## config.mk

```make
export PLATFORM = ihp-sg13g2
export DESIGN_NAME = seq_det_arbiter_flat
export DESIGN_NICKNAME = d
export VERILOG_FILES = /design/src/rtl/seq_det_arbiter_if.sv /design/src/rtl/seq_det_arbiter.sv /design/src/flat_wrapper.sv
export SDC_FILE = /design/constraint.sdc
export NUM_CORES = 1
export LEC_CHECK = 0
export BUFFER_PORTS_ARGS = -buffer_cell sg13g2_buf_2
export CAP_MARGIN = 20
export CORE_MARGIN = 18
export CORE_UTILIZATION = 59
export CTS_BUF_LIST = sg13g2_buf_8
export CTS_CLUSTER_SIZE = 6
export DETAILED_ROUTE_END_ITERATION = 12
export PLACE_DENSITY = 0.89
export SETUP_SLACK_MARGIN = 0.1
export SLEW_MARGIN = 15
export SYNTH_ARGS = -nofsm -noshare
export SYNTH_HDL_FRONTEND = slang
export SYNTH_SLANG_ARGS = --single-unit
export TNS_END_PERCENT = 20
```

## constraint.sdc

```tcl
create_clock -name clk -period 2.2 [get_ports clk]
set_clock_uncertainty 0.05 [all_clocks]
set_input_delay 0.33 -clock clk [delete_from_list [all_inputs] [get_ports clk]]
set_output_delay 0.33 -clock clk [all_outputs]
set_load 0.01 [all_outputs]
```

## src/rtl/seq_det_arbiter_if.sv

```systemverilog
// Requester-side bus of seq_det_arbiter: request/word inputs, grant and result outputs.
interface seq_det_arbiter_if #(
  parameter int NREQ  = 4,
  parameter int WIDTH = 8
);
  localparam int CW  = $clog2(WIDTH) + 1;
  localparam int IDW = $clog2(NREQ);

  logic [NREQ-1:0]       req;
  logic [NREQ*WIDTH-1:0] req_data;
  logic [NREQ-1:0]       gnt;
  logic                  busy;
  logic                  done;
  logic [IDW-1:0]        done_id;
  logic [CW-1:0]         match_cnt;

  modport master (output req, req_data, input gnt, busy, done, done_id, match_cnt);
  modport slave  (input req, req_data, output gnt, busy, done, done_id, match_cnt);
endinterface

```

## src/rtl/seq_det_arbiter.sv

```systemverilog
// Round-robin scheduler sharing one serial 1010 Moore detector among NREQ requesters.
// Optional macro SEQ_DET_LSB_FIRST_EN shifts words LSB first (default MSB first).
module seq_det_arbiter #(
  parameter int NREQ  = 4,
  parameter int WIDTH = 8
) (
  input  logic               clk,
  input  logic               rst,
  seq_det_arbiter_if.slave   bus,
  output logic               det_rst,
  output logic               det_din,
  input  logic               det_pattern
);
  localparam int CW  = $clog2(WIDTH) + 1;
  localparam int IDW = $clog2(NREQ);
  localparam int BW  = $clog2(WIDTH);

  typedef enum logic [2:0] {IDLE, CLEAR, SHIFT, DRAIN, DONE} state_t;

  state_t           state, state_nxt;
  logic [IDW-1:0]   ptr, win_id, id_q, ptr_nxt;
  logic             win_vld, grant;
  logic [WIDTH-1:0] word_q;
  logic [BW-1:0]    bit_cnt, sel;
  logic [CW-1:0]    acc, match_cnt_q;
  logic [NREQ-1:0]  gnt_q;
  logic             busy_q, done_q;
  logic [IDW-1:0]   done_id_q;

  function automatic logic [CW-1:0] sat_inc(input logic [CW-1:0] c, input logic en);
    if (en && (c != {CW{1'b1}})) return c + CW'(1);
    return c;
  endfunction

  // Rotating priority: the lowest offset from ptr with a pending request wins.
  always_comb begin
    logic [IDW-1:0] cand;
    win_vld = 1'b0;
    win_id  = '0;
    cand    = '0;
    for (int k = NREQ - 1; k >= 0; k--) begin
      cand = IDW'((int'(ptr) + k) % NREQ);
      if (bus.req[cand]) begin
        win_vld = 1'b1;
        win_id  = cand;
      end
    end
  end

  assign grant   = ((state == IDLE) || (state == DONE)) && win_vld;
  assign ptr_nxt = IDW'((int'(win_id) + 1) % NREQ);

  always_comb begin
    state_nxt = state;
    case (state)
      IDLE:    if (win_vld) state_nxt = CLEAR;
      CLEAR:   state_nxt = SHIFT;
      SHIFT:   if (bit_cnt == BW'(WIDTH - 1)) state_nxt = DRAIN;
      DRAIN:   state_nxt = DONE;
      DONE:    state_nxt = win_vld ? CLEAR : IDLE;
      default: state_nxt = IDLE;
    endcase
  end

  always_ff @(posedge clk) begin
    if (rst) begin
      state       <= IDLE;
      ptr         <= '0;
      bit_cnt     <= '0;
      gnt_q       <= '0;
      busy_q      <= 1'b0;
      done_q      <= 1'b0;
      done_id_q   <= '0;
      match_cnt_q <= '0;
    end else begin
      state  <= state_nxt;
      busy_q <= (state_nxt != IDLE);
      done_q <= (state_nxt == DONE);
      gnt_q  <= grant ? ({{(NREQ-1){1'b0}}, 1'b1} << win_id) : '0;
      if (grant) ptr <= ptr_nxt;
      if (state == CLEAR) bit_cnt <= '0;
      else if (state == SHIFT) bit_cnt <= bit_cnt + BW'(1);
      // The DRAIN sample carries the detection caused by the final bit.
      if (state == DRAIN) begin
        match_cnt_q <= sat_inc(acc, det_pattern);
        done_id_q   <= id_q;
      end
    end
  end

  always_ff @(posedge clk) begin
    if (grant) begin
      word_q <= bus.req_data[win_id*WIDTH +: WIDTH];
      id_q   <= win_id;
    end
    if (state == CLEAR) acc <= '0;
    else if (state == SHIFT) acc <= sat_inc(acc, det_pattern);
  end

`ifdef SEQ_DET_LSB_FIRST_EN
  assign sel = bit_cnt;
`else
  assign sel = BW'(WIDTH - 1) - bit_cnt;
`endif

  assign det_din = (state == SHIFT) && word_q[sel];
  assign det_rst = rst || (state == CLEAR);

  assign bus.gnt       = gnt_q;
  assign bus.busy      = busy_q;
  assign bus.done      = done_q;
  assign bus.done_id   = done_id_q;
  assign bus.match_cnt = match_cnt_q;
endmodule

```

## src/flat_wrapper.sv

```systemverilog
// flat-port wrapper written by rule: the top's interface ports become plain ports
module seq_det_arbiter_flat 
#(
  parameter int NREQ  = 4,
  parameter int WIDTH = 8
)
  (clk, rst, det_rst, det_din, det_pattern, bus_req, bus_req_data, bus_gnt, bus_busy, bus_done, bus_done_id, bus_match_cnt);
  seq_det_arbiter_if #(.NREQ(NREQ), .WIDTH(WIDTH)) bus_i ();
  input  logic clk;
  input  logic rst;
  output logic det_rst;
  output logic det_din;
  input  logic det_pattern;
  input wire logic [$bits(bus_i.req)-1:0] bus_req;
  input wire logic [$bits(bus_i.req_data)-1:0] bus_req_data;
  output wire logic [$bits(bus_i.gnt)-1:0] bus_gnt;
  output wire logic [$bits(bus_i.busy)-1:0] bus_busy;
  output wire logic [$bits(bus_i.done)-1:0] bus_done;
  output wire logic [$bits(bus_i.done_id)-1:0] bus_done_id;
  output wire logic [$bits(bus_i.match_cnt)-1:0] bus_match_cnt;
  assign bus_i.req = bus_req;
  assign bus_i.req_data = bus_req_data;
  assign bus_gnt = bus_i.gnt;
  assign bus_busy = bus_i.busy;
  assign bus_done = bus_i.done;
  assign bus_done_id = bus_i.done_id;
  assign bus_match_cnt = bus_i.match_cnt;
  seq_det_arbiter #(.NREQ(NREQ), .WIDTH(WIDTH)) u_core (.clk(clk), .rst(rst), .bus(bus_i), .det_rst(det_rst), .det_din(det_din), .det_pattern(det_pattern));
endmodule
```

==> results of run 1 <==
==> synthesized netlist by cell type, types with 3 or more instances <==
cell type   n
a21oi_1    16
a22oi_1    13
and2_1      4
buf_1       6
buf_2       4
dfrbpq_1   33
inv_1      11
mux2_1     19
nand2_1    17
nand2b_1   11
nand3_1     5
nor2_1     17
nor2b_1     3
nor3_1      8
o21ai_1    12
xor2_1      4
==> power by group <==
| part | internal (mW) | switching [mW] |
|---|---|---|
| Combinational | 0.206 | 0.204 |
| Sequential | 1.00 | 0.0672 |
| Clock | 0.309 | 0.173 |
| Total | 1.52 | 0.445 |
==> layer usage <==
metal,vias to the layer above,share of wire,global-route usage
Metal1,891,-,-
Metal2,691,0.58,0.209
Metal3,50,0.39,0.107
Metal4,0,0.033,0
Metal5,-,0,0
==> worst reg2reg max path, stage by stage (launching register included) <==
cell,delay [ns]
dfrbpq_1,0.22
mux2_1,0.19
a221oi_1,0.39
buf_1,0.29
mux2_1,0.21
a22oi_1,0.08
nand2_1,0.06
==> layout by cell type (no fill, tap or decap) <==
cell type / instances
buf_2: 52
dfrbpq_1: 33
tiehi: 33
mux2_1: 19
inv_1: 18
nand2_1: 17
nor2_1: 17
a21oi_1: 16
a22oi_1: 13
o21ai_1: 12
buf_1: 12
nand2b_1: 11
buf_8: 9
nor3_1: 8
nand3_1: 5
and2_1: 4
xor2_1: 4
nor2b_1: 3
mux4_1: 2
nor2_2: 2
a21o_1: 2
nand4_1: 2
nor4_1: 1
or3_1: 1
a221oi_1: 1
and3_1: 1
nand2_2: 1
nand3b_1: 1
xnor2_1: 1
==> final cells by class <==
cell class	count	area, sq um
multi-input combinational	144	1560
clock inverter	7	38.1
timing repair buffer	64	559
tie	33	240
fill	223	1090
clock buffer	9	212
inverter	11	59.9
sequential	33	1620
==> registers in the layout, indices dropped and copies added (netlist names), 2 cells and up <==
register,cells
u_core.word_q,8
u_core.acc,4
u_core.bus.gnt,4
u_core.bus.match_cnt,4
u_core.bit_cnt,3
u_core.bus.done_id,2
u_core.id_q,2
u_core.ptr,2
u_core.state,2
==> cells by family (layout without fill, tap and decap cells) <==
| kind of cell | after synthesis | in the layout | synth area share |
|---|---|---|---|
| flip-flops | 33 | 33 | 0.482 |
| XOR/XNOR | 5 | 5 | 0.0216 |
| buffers and inverters | 23 | 91 | 0.0503 |
| AO/OA/AOI/OAI | 44 | 44 | 0.130 |
| AND/OR/NAND/NOR | 74 | 74 | 0.188 |
| multiplexers | 21 | 21 | 0.126 |
| other | 1 | 33 | 0.00216 |
==> final timing paths <==
check / start / end / slack, ns
setup / recovery: u_core.ptr[1]$_SDFFE_PP0P_ / u_core.word_q[3]$_DFFE_PP_ / 0.58
hold / removal: u_core.bus.match_cnt[3]$_SDFFE_PP0P_ / u_core.bus.match_cnt[3]$_SDFFE_PP0P_ / 0.24
setup reg to reg: u_core.ptr[1]$_SDFFE_PP0P_ / u_core.word_q[3]$_DFFE_PP_ / 0.58
hold reg to reg: u_core.bus.match_cnt[3]$_SDFFE_PP0P_ / u_core.bus.match_cnt[3]$_SDFFE_PP0P_ / 0.24
==> through the flow <==
stage | instances | cell area (sq um)
final | 301 | 4290
after global routing | 301 | 4290
after CTS | 301 | 4290
after detailed placement | 285 | 4040
after global placement | 285 | 4040
after floorplan | 233 | 3590
==> metrics.cfg, run 1 <==
[finish]
final_nets=335
syn_to_final_growth_pct=27.8
utilization=0.797
antenna_cells=0
drive_gt1_frac=0.213

[routing]
drt-wirelength-per-cell_um=21.8
drt_pass1_iterations=4
num_vias=1632
drtAntennaViolNets=0
metal3WireLength_um=2560
dr_wl_metal4_um=220
post-route-drc-count=0
routedLengthmetal2_um=3790
wl_um=6570
via_per_inst=5.42
drtIter0Drc=61

[power_and_ir_drop]
power.total_mw=1.96
ir_drop_mv=4.24
power_density_nw_per_um2=458
p_leak_nw=96.5

[clock_network]
cts_tree=built
cts_buffers=9
cts_setup_buffers=0
htreeDepth=3
clk_path_buf_depth=2
root_buffer=buf_8
cts_sinks=33
clk_latency_ns=0.16
hold_buffers=0
cts.reportedPaths.clkPinSlew_ns=0.03
cts_resized=0

[hold_path]
hold_class=reg2reg
whs_path_depth=2

[setup_path]
crit_family=compound AO/OA/AOI/OAI gates
critPathKind=reg2reg
cp_slowest_stage_delay_ns=0.39
crit_top_cell=mux2_1
endpoint_kind=register
worst-r2r-cell-count=6
critPathArrivalTime_ns=1.61
cp_num_buf_inv=1
crit_chain=mux2_1 > a221oi_1 > buf_1 > mux2_1 > a22oi_1 > nand2_1
path_max_fanout=8
crit_cells=6
cp.required_ns=2.20
slowest_stage=a221oi_1
start_kind=register

[place]
preCtsSetupSlack_ns=0.435
io_buffers=52
dp_hpwl_um=5130
gp_congestion=0.544

[die]
coreArea_sq_um=5380
dieArea_sq_um=12400
fp-row-count=19
die_h_um=111
boundaryPins=53
taps=0
die_width_um=111
start_util=0.623

[yosys]
synth_flop_cell=dfrbpq_1
yosysSeqAreaShare=0.482
synth_seq_cells=33
postSynthAreaPerCell_sq_um=16.7
yosysWarnings=1
netlist-cell-type-count=29
synth_area_leaders=dfrbpq_1, mux2_1, a21oi_1
synth_cells=201
synth_top_area_share=0.482
yosysTopAreaCell=dfrbpq_1
synth_area_sq_um=3350

[timing]
layout_min_cycle_time_ns=1.62
finalCritPeriodShare=0.734
slew_violations=0
fmax_mhz=619
slew_headroom=0.830
holdWs_ns=0.239
hold_viol=0
worst_slew_pin_slew_ns=0.426
tns_ns=0
fanout_violations=0
rsz0062_at_grt=no
setup_violations=0
layout_setup_ws_ns=0.584

[global_route]
grtUsageTotal=0.0755
grt_pass1_vias=1653
grt_max_degree=9
grt_overflow=0
antenna_found_initial=0
grt_pass1_wl_um=10400

[run]
maxCapViolations=0

[run_status]
status=complete, no violations

(Power assumes the default switching activity.)
==> inputs of run 2 (changes only) <==
--- a/config.mk
+++ b/config.mk
@@ -5,14 +5,15 @@
 export SDC_FILE = /design/constraint.sdc
 export NUM_CORES = 1
 export LEC_CHECK = 0
+export ABC_AREA = 1
 export BUFFER_PORTS_ARGS = -buffer_cell sg13g2_buf_2
 export CAP_MARGIN = 20
 export CORE_MARGIN = 18
-export CORE_UTILIZATION = 59
+export CORE_UTILIZATION = 50
 export CTS_BUF_LIST = sg13g2_buf_8
 export CTS_CLUSTER_SIZE = 6
 export DETAILED_ROUTE_END_ITERATION = 12
-export PLACE_DENSITY = 0.89
+export PLACE_DENSITY = 0.79
 export SETUP_SLACK_MARGIN = 0.1
 export SLEW_MARGIN = 15
 export SYNTH_ARGS = -nofsm -noshare
==> constraint.sdc (replaced) <==
create_clock -name clk -period 1.4 [get_ports clk]
set_clock_uncertainty 0.05 [all_clocks]
set_input_delay 0.21 -clock clk [delete_from_list [all_inputs] [get_ports clk]]
set_output_delay 0.21 -clock clk [all_outputs]
set_load 0.01 [all_outputs]
==> run 2 against run 1 <==
Synthesized area grew 8.2%. Count of clock-buffer cells in the layout unchanged. Via count up 11%. Synthesized cell count rose by 28%. Sequential share of layout area decreased by 3.8 points.
==> metrics.cfg, run 2 <==
[routing]
via_per_inst=4.80  ; -11%
drtAntennaViolNets=0  ; unchanged
drtIter0Drc=86  ; +41%
num_vias=1811  ; +11%
drt_pass1_iterations=5  ; +1
wl_um=6790  ; +3.4%
drt-wirelength-per-cell_um=18.0  ; -17%
post-route-drc-count=0  ; unchanged

[yosys]
synth_area_leaders=dfrbpq_1, nand2_1, nand3_1
synth_top_area_share=0.446  ; -0.0365
yosysWarnings=1  ; unchanged
yosysTopAreaCell=dfrbpq_1
synth_seq_cells=33  ; unchanged
synth_most_common_cell=nand2_1
synth_cells=258  ; +28%
netlist-cell-type-count=24  ; -17%
synth_flop_cell=dfrbpq_1
postSynthAreaPerCell_sq_um=14.1  ; -16%
synth_area_sq_um=3630  ; +8.2%
yosys-top-cells-count=nand2_1, dfrbpq_1, inv_1
yosysSeqAreaShare=0.446  ; -0.0365

[finish]
largest_reg_flops=8  ; unchanged
drive_gt1_frac=0.273  ; +0.0606
layout_commonest_cell=buf_2
antenna_cells=0  ; unchanged
final_cell_mix=buf_2, nand2_1, inv_1, tiehi, dfrbpq_1
final_nets=411  ; +23%
largest_register=u_core.word_q
syn_to_final_growth_pct=31.7

[die]
taps=0  ; unchanged
die_width_um=121  ; +8.8%
die_h_um=121  ; +8.8%
start_util=0.516  ; -0.107
boundaryPins=53  ; unchanged
dieArea_sq_um=14700  ; +18%
fp-row-count=22  ; +3
coreArea_sq_um=7030  ; +31%

[power_and_ir_drop]
power.internal_mw=2.90  ; +91%
power_density_nw_per_um2=867  ; +90%
p_clk_frac=0.183  ; -0.063
p_seq_frac=0.439  ; -0.105
power.total_mw=4.14  ; +110%
power.switching_mw=1.24  ; +180%
p_leak_nw=162  ; +68%
combPwrFrac=0.378  ; +0.169
ir_drop_mv=13.4  ; +220%
swShare=0.299  ; +0.0725

[timing]
tns_ns=0  ; unchanged
setup_violations=0  ; unchanged
slew_violations=0  ; unchanged
hold_viol=0  ; unchanged
layout_min_cycle_time_ns=1.32  ; -0.292 ns
rsz0062_at_grt=yes
finalCritPeriodShare=0.946  ; +0.211
fanout_violations=0  ; unchanged
fmax_mhz=755  ; +22%
slew_headroom=0.931  ; +0.101
worst_slew_pin_slew_ns=0.173  ; -0.253 ns

[place]
gp_congestion=0.529  ; -2.8%
dp_hpwl_um=5340  ; +4.2%
io_buffers=52  ; unchanged

[clock_network]
hold_buffers=0  ; unchanged
cts_buffers=9  ; unchanged
cts_sinks=33  ; unchanged
cts.reportedPaths.clkPinSlew_ns=0.03  ; about the same
htreeDepth=3  ; unchanged
cts_tree=built
root_buffer=buf_8
clk_path_buf_depth=2  ; unchanged
clk_latency_ns=0.17  ; about the same

[setup_path]
crit_chain=inv_4 > nand2_1 > nand2_2 > nand2_2 > nand2_2 > nand2_2 > nand3_1 > nand2_2 > buf_8 > buf_1 > xnor2_1 > a21oi_1
crit_top_cell=nand2_2
start_kind=register
crit_family=simple AND/OR/NAND/NOR gates
critPathArrivalTime_ns=1.32  ; -0.29 ns
path_max_fanout=8  ; unchanged
cp.required_ns=1.40  ; -0.80 ns
critPathKind=reg2reg
cp_slowest_stage_delay_ns=0.25  ; -0.14 ns
slowest_stage=dfrbpq_2
reg2reg_from=u_core.ptr[0]$_SDFFE_PP0P_
worst-r2r-cell-count=12  ; +6
cp_num_buf_inv=3  ; +2
r2r_setup_slack_ns=0.08  ; -0.51 ns
worstReg2RegEnd=u_core.ptr[1]$_SDFFE_PP0P_
endpoint_kind=register

[hold_path]
hold_path_end=u_core.bus.busy$_SDFF_PP0_
worstHoldStart=rst
hold_class=in2reg
whs_path_depth=2  ; unchanged

[global_route]
antenna_found_initial=0  ; unchanged
grt_pass1_vias=1868  ; +13%
grtUsageTotal=0.0666  ; -0.00882
grt_overflow=0  ; unchanged
grt_max_degree=9  ; unchanged
grt_pass1_wl_um=10800  ; +3.9%

[run_status]
status=complete, no violations

[run]
maxCapViolations=0  ; unchanged

run 2: cell count changes after synthesis, sizes merged, moves of 4 or more:
cell    change
and2        -4
xnor2       +4
buf         -5
a221oi      +4
nor2b       +6
a22oi      -13
nor2       +10
nand3b     +11
nand2      +34
inv        +20
nand3      +18
mux2       -19
run 2: final cells by class:
| cell class | count | area (sq um) |
|---|---|---|
| fillers | 386 | 2250 |
| tie cells | 33 | 240 |
| clock buffers | 9 | 212 |
| flip-flops and latches | 33 | 1620 |
| clock inverters | 7 | 38.1 |
| inverters | 31 | 178 |
| repair buffers | 78 | 731 |
| multi-input cells | 186 | 1760 |
run 2: logic make-up (layout without fill, tap and decap cells):
| logic type | count (synthesis) | after routing | synth area share |
|---|---|---|---|
| simple gates | 143 | 143 | 0.349 |
| buf+inv | 38 | 125 | 0.0770 |
| compound gates | 37 | 37 | 0.102 |
| flops | 33 | 33 | 0.446 |
| xor+xnor | 6 | 6 | 0.0240 |
| other cells | 1 | 33 | 0.00200 |
run 2: timing repair:
action                                  CTS  global route
setup buffers                             0            10
endpoints found under the setup margin   16            17
pin swaps                                 0             4
resized for setup                         7            15
run 2: per-layer routing:
metal,global-route usage,up-vias,wire (um)
Metal1,-,1068,-
Metal2,0.177,725,3950
Metal3,0.0988,16,2800
Metal4,0,2,43
Metal5,0,-,4
run 2: power by group through the flow:
stage	Sequential, mW	Combinational (mW)	Clock [mW]
after floorplan	1.80	1.08	0
after global placement	1.82	1.37	0
after detailed placement	1.83	1.40	0
after CTS	1.82	1.43	0.769
after global routing	1.85	1.75	0.818
final	1.82	1.56	0.757
run 2: worst max-delay path by stage:
stage | from | cells past startpoint | slack [ns] | to
floorplan | u_core.ptr[0]$_SDFFE_PP0P_ | 14 | 0.18 | u_core.word_q[0]$_DFFE_PP_
global placement | u_core.ptr[0]$_SDFFE_PP0P_ | 10 | 0.02 | u_core.ptr[1]$_SDFFE_PP0P_
detailed placement | u_core.ptr[0]$_SDFFE_PP0P_ | 11 | -0.04 | u_core.word_q[2]$_DFFE_PP_
CTS | u_core.ptr[0]$_SDFFE_PP0P_ | 15 | 0.1 | u_core.word_q[4]$_DFFE_PP_
global route | u_core.ptr[0]$_SDFFE_PP0P_ | 12 | -0.02 | u_core.ptr[1]$_SDFFE_PP0P_
finish | u_core.ptr[0]$_SDFFE_PP0P_ | 12 | 0.08 | u_core.ptr[1]$_SDFFE_PP0P_
run 2: stage by stage:
| stage | util | instance area [sq um] | hold slack (ns) | std cells | setup WS, ns |
|---|---|---|---|---|---|
| after detailed placement | 0.622 | 4370 | 0.233 | 351 | -0.0435 |
| after global routing | 0.680 | 4780 | 0.147 | 377 | -0.0176 |
| final | 0.680 | 4780 | 0.153 | 377 | 0.0759 |
| after CTS | 0.661 | 4640 | 0.152 | 367 | 0.0970 |
| after floorplan | - | 3860 | 0.213 | 290 | 0.180 |
| after global placement | 0.622 | 4370 | 0.229 | 351 | 0.0161 |
==> inputs of run 3 (changes only) <==
==> constraint.sdc (replaced) <==
create_clock -name clk -period 1.4 [get_ports clk]
set_clock_uncertainty 0.05 [all_clocks]
set_input_delay 0.28 -clock clk [delete_from_list [all_inputs] [get_ports clk]]
set_output_delay 0.28 -clock clk [all_outputs]
set_load 0.01 [all_outputs]
==> run 3 against run 2 <==
Flip-flop and latch count stayed put. Clock power hardly changed. Maximum frequency is 1.4% higher. Die area stayed put. Count of clock-buffer cells in the layout stayed put. Sequential power hardly changed. Largest cell class unchanged. Highest routed layer is now Metal4.
==> metrics.cfg, run 3 (synthesis results as in run 2) <==
[clock_network]
cts_buffers=9  ; unchanged
clk_latency_ns=0.17  ; about the same
clk_path_buf_depth=2  ; unchanged
hold_buffers=0  ; unchanged
htreeDepth=3  ; unchanged
root_buffer=buf_8
cts.reportedPaths.clkPinSlew_ns=0.03  ; about the same
cts_sinks=33  ; unchanged
cts_tree=built

[finish]
antenna_cells=0  ; unchanged
drive_gt1_frac=0.291  ; +0.0174
layout_commonest_cell=buf_2
utilization=0.694  ; +0.0147
largest_reg_flops=8  ; unchanged
final_nets=416  ; +1.2%
final_cell_mix=buf_2, nand2_1, inv_1, tiehi, dfrbpq_1
largest_register=u_core.word_q
syn_to_final_growth_pct=34.5
fillers=373  ; -3.4%

[die]
boundaryPins=53  ; unchanged
start_util=0.516  ; unchanged
die_h_um=121  ; unchanged
coreArea_sq_um=7030  ; unchanged
taps=0  ; unchanged
fp-row-count=22  ; unchanged
die_width_um=121  ; unchanged
dieArea_sq_um=14700  ; unchanged

[global_route]
gr-usage-metal3=0.101  ; +0.00200
grt_pass1_wl_um=10900  ; +0.60%
grtUsageTotal=0.0667  ; +0.0000710
grt_overflow=0  ; unchanged
busiest_layer=Metal2
grt_pass1_vias=1857  ; -0.59%
grtUsagemetal4=0  ; unchanged
grt_max_degree=9  ; unchanged
antenna_found_initial=0  ; unchanged
metal2_usage=0.175  ; -0.00229

[timing]
slew_violations=0  ; unchanged
worst_slew_pin_slew_ns=0.184  ; +0.0108 ns
setup_violations=0  ; unchanged
holdWs_ns=0.226  ; +0.0730 ns
hold_viol=0  ; unchanged
fanout_violations=0  ; unchanged
layout_min_cycle_time_ns=1.31  ; -0.0182 ns
slew_headroom=0.927  ; -0.00431
rsz0062_at_grt=yes
finalCritPeriodShare=0.933  ; -0.0130
fmax_mhz=766  ; +1.4%

[setup_path]
endpoint_kind=register
critPathKind=reg2reg
start_kind=register
worstReg2RegEnd=u_core.word_q[5]$_DFFE_PP_
critPathArrivalTime_ns=1.31  ; about the same
cp.required_ns=1.40  ; about the same
reg2reg_from=u_core.ptr[0]$_SDFFE_PP0P_
worst-r2r-cell-count=13  ; +1
path_max_fanout=8  ; unchanged
r2r_setup_slack_ns=0.09  ; +0.02 ns

[routing]
drtAntennaViolNets=0  ; unchanged
drtIter0Drc=79  ; -8.1%
post-route-drc-count=0  ; unchanged
num_vias=1832  ; +1.2%
via_per_inst=4.80  ; -0.16%
drt_pass1_iterations=4  ; -1
drt-wirelength-per-cell_um=17.9  ; -0.67%
wl_um=6840  ; +0.65%

[power_and_ir_drop]
ir_drop_mv=10.4  ; -23%
power_density_nw_per_um2=877  ; +1.2%
p_leak_nw=161  ; -0.67%

[run_status]
status=complete, no violations

[hold_path]
hold_path_end=u_core.bus.busy$_SDFF_PP0_
worstHoldStart=rst
whs_path_depth=2  ; unchanged
hold_class=in2reg

[place]
dp_hpwl_um=5210  ; -2.5%
gp_congestion=0.524  ; -0.96%
io_buffers=52  ; unchanged

[run]
maxCapViolations=0  ; unchanged

[run 3: changes by cell type in the layout (fill, tap and decap cells not counted), sizes merged]
cell	previous run	this run
buf	87	92
[run 3: what timing repair did]
action                                  4_1_cts  5_1_grt
pin swaps                                     1       10
setup buffers                                 5       10
endpoints found under the setup margin       11       17
resized for setup                             6       22
[run 3: worst max-delay path, cell delays in order, from the launching register on]
cell and delay, ns:
dfrbpq_2 0.18, buf_8 0.09, inv_8 0.03, nor2_2 0.04
nor2_2 0.09, nor2_2 0.05, nand2_1 0.05, nand3_1 0.16
nor2_2 0.13, buf_2 0.13, nand2_1 0.07, nor2b_1 0.06
nor2b_1 0.04, nand2_1 0.03
[run 3: metrics by stage]
stage                     cell area (sq um)  TNS [ns]  total power [mW]  setup slack [ns]  cells
after floorplan                        3860         0              2.88             0.180    290
after detailed placement               4400   -0.0138              3.28          -0.00754    351
after CTS                              4710         0              4.11            0.0914    372
final                                  4880         0              4.28            0.0941    382
after global placement                 4400         0              3.24            0.0329    351
after global routing                   4880   -0.0574              4.60           -0.0131    382
[run 3: area by class of cell]
type / count / area [sq um] / area share
Multi-Input combinational cell: 186 / 1770 / 0.363
Sequential cell: 33 / 1620 / 0.332
Timing Repair Buffer: 83 / 809 / 0.166
Tie cell: 33 / 240 / 0.0491
Clock buffer: 9 / 212 / 0.0435
Inverter: 31 / 187 / 0.0383
Clock inverter: 7 / 38.1 / 0.00781
[run 3: per-layer routing]
metal	wire length [um]	up-vias
Metal2	3870	736
Metal3	2820	20
Metal5	0	-
Metal1	-	1076
Metal4	145	0
[run 3: worst max path at each step]
stage | slack, ns | endpoint | start | depth (start not counted)
final | 0.09 | u_core.word_q[5]$_DFFE_PP_ | u_core.ptr[0]$_SDFFE_PP0P_ | 13
after global routing | -0.01 | u_core.word_q[0]$_DFFE_PP_ | u_core.ptr[0]$_SDFFE_PP0P_ | 10
after CTS | 0.09 | u_core.word_q[5]$_DFFE_PP_ | u_core.ptr[0]$_SDFFE_PP0P_ | 14
after detailed placement | -0.008 | u_core.word_q[2]$_DFFE_PP_ | bus_req[1] | 12
after global placement | 0.03 | u_core.word_q[2]$_DFFE_PP_ | bus_req[0] | 12
after floorplan | 0.18 | u_core.word_q[0]$_DFFE_PP_ | u_core.ptr[0]$_SDFFE_PP0P_ | 14
[run 3: power breakdown]
part / switching, mW / internal (mW) / total (mW)
Combinational: 0.902 / 0.815 / 1.72
Sequential: 0.106 / 1.70 / 1.81
Clock: 0.271 / 0.486 / 0.757
Total: 1.28 / 3.00 / 4.28
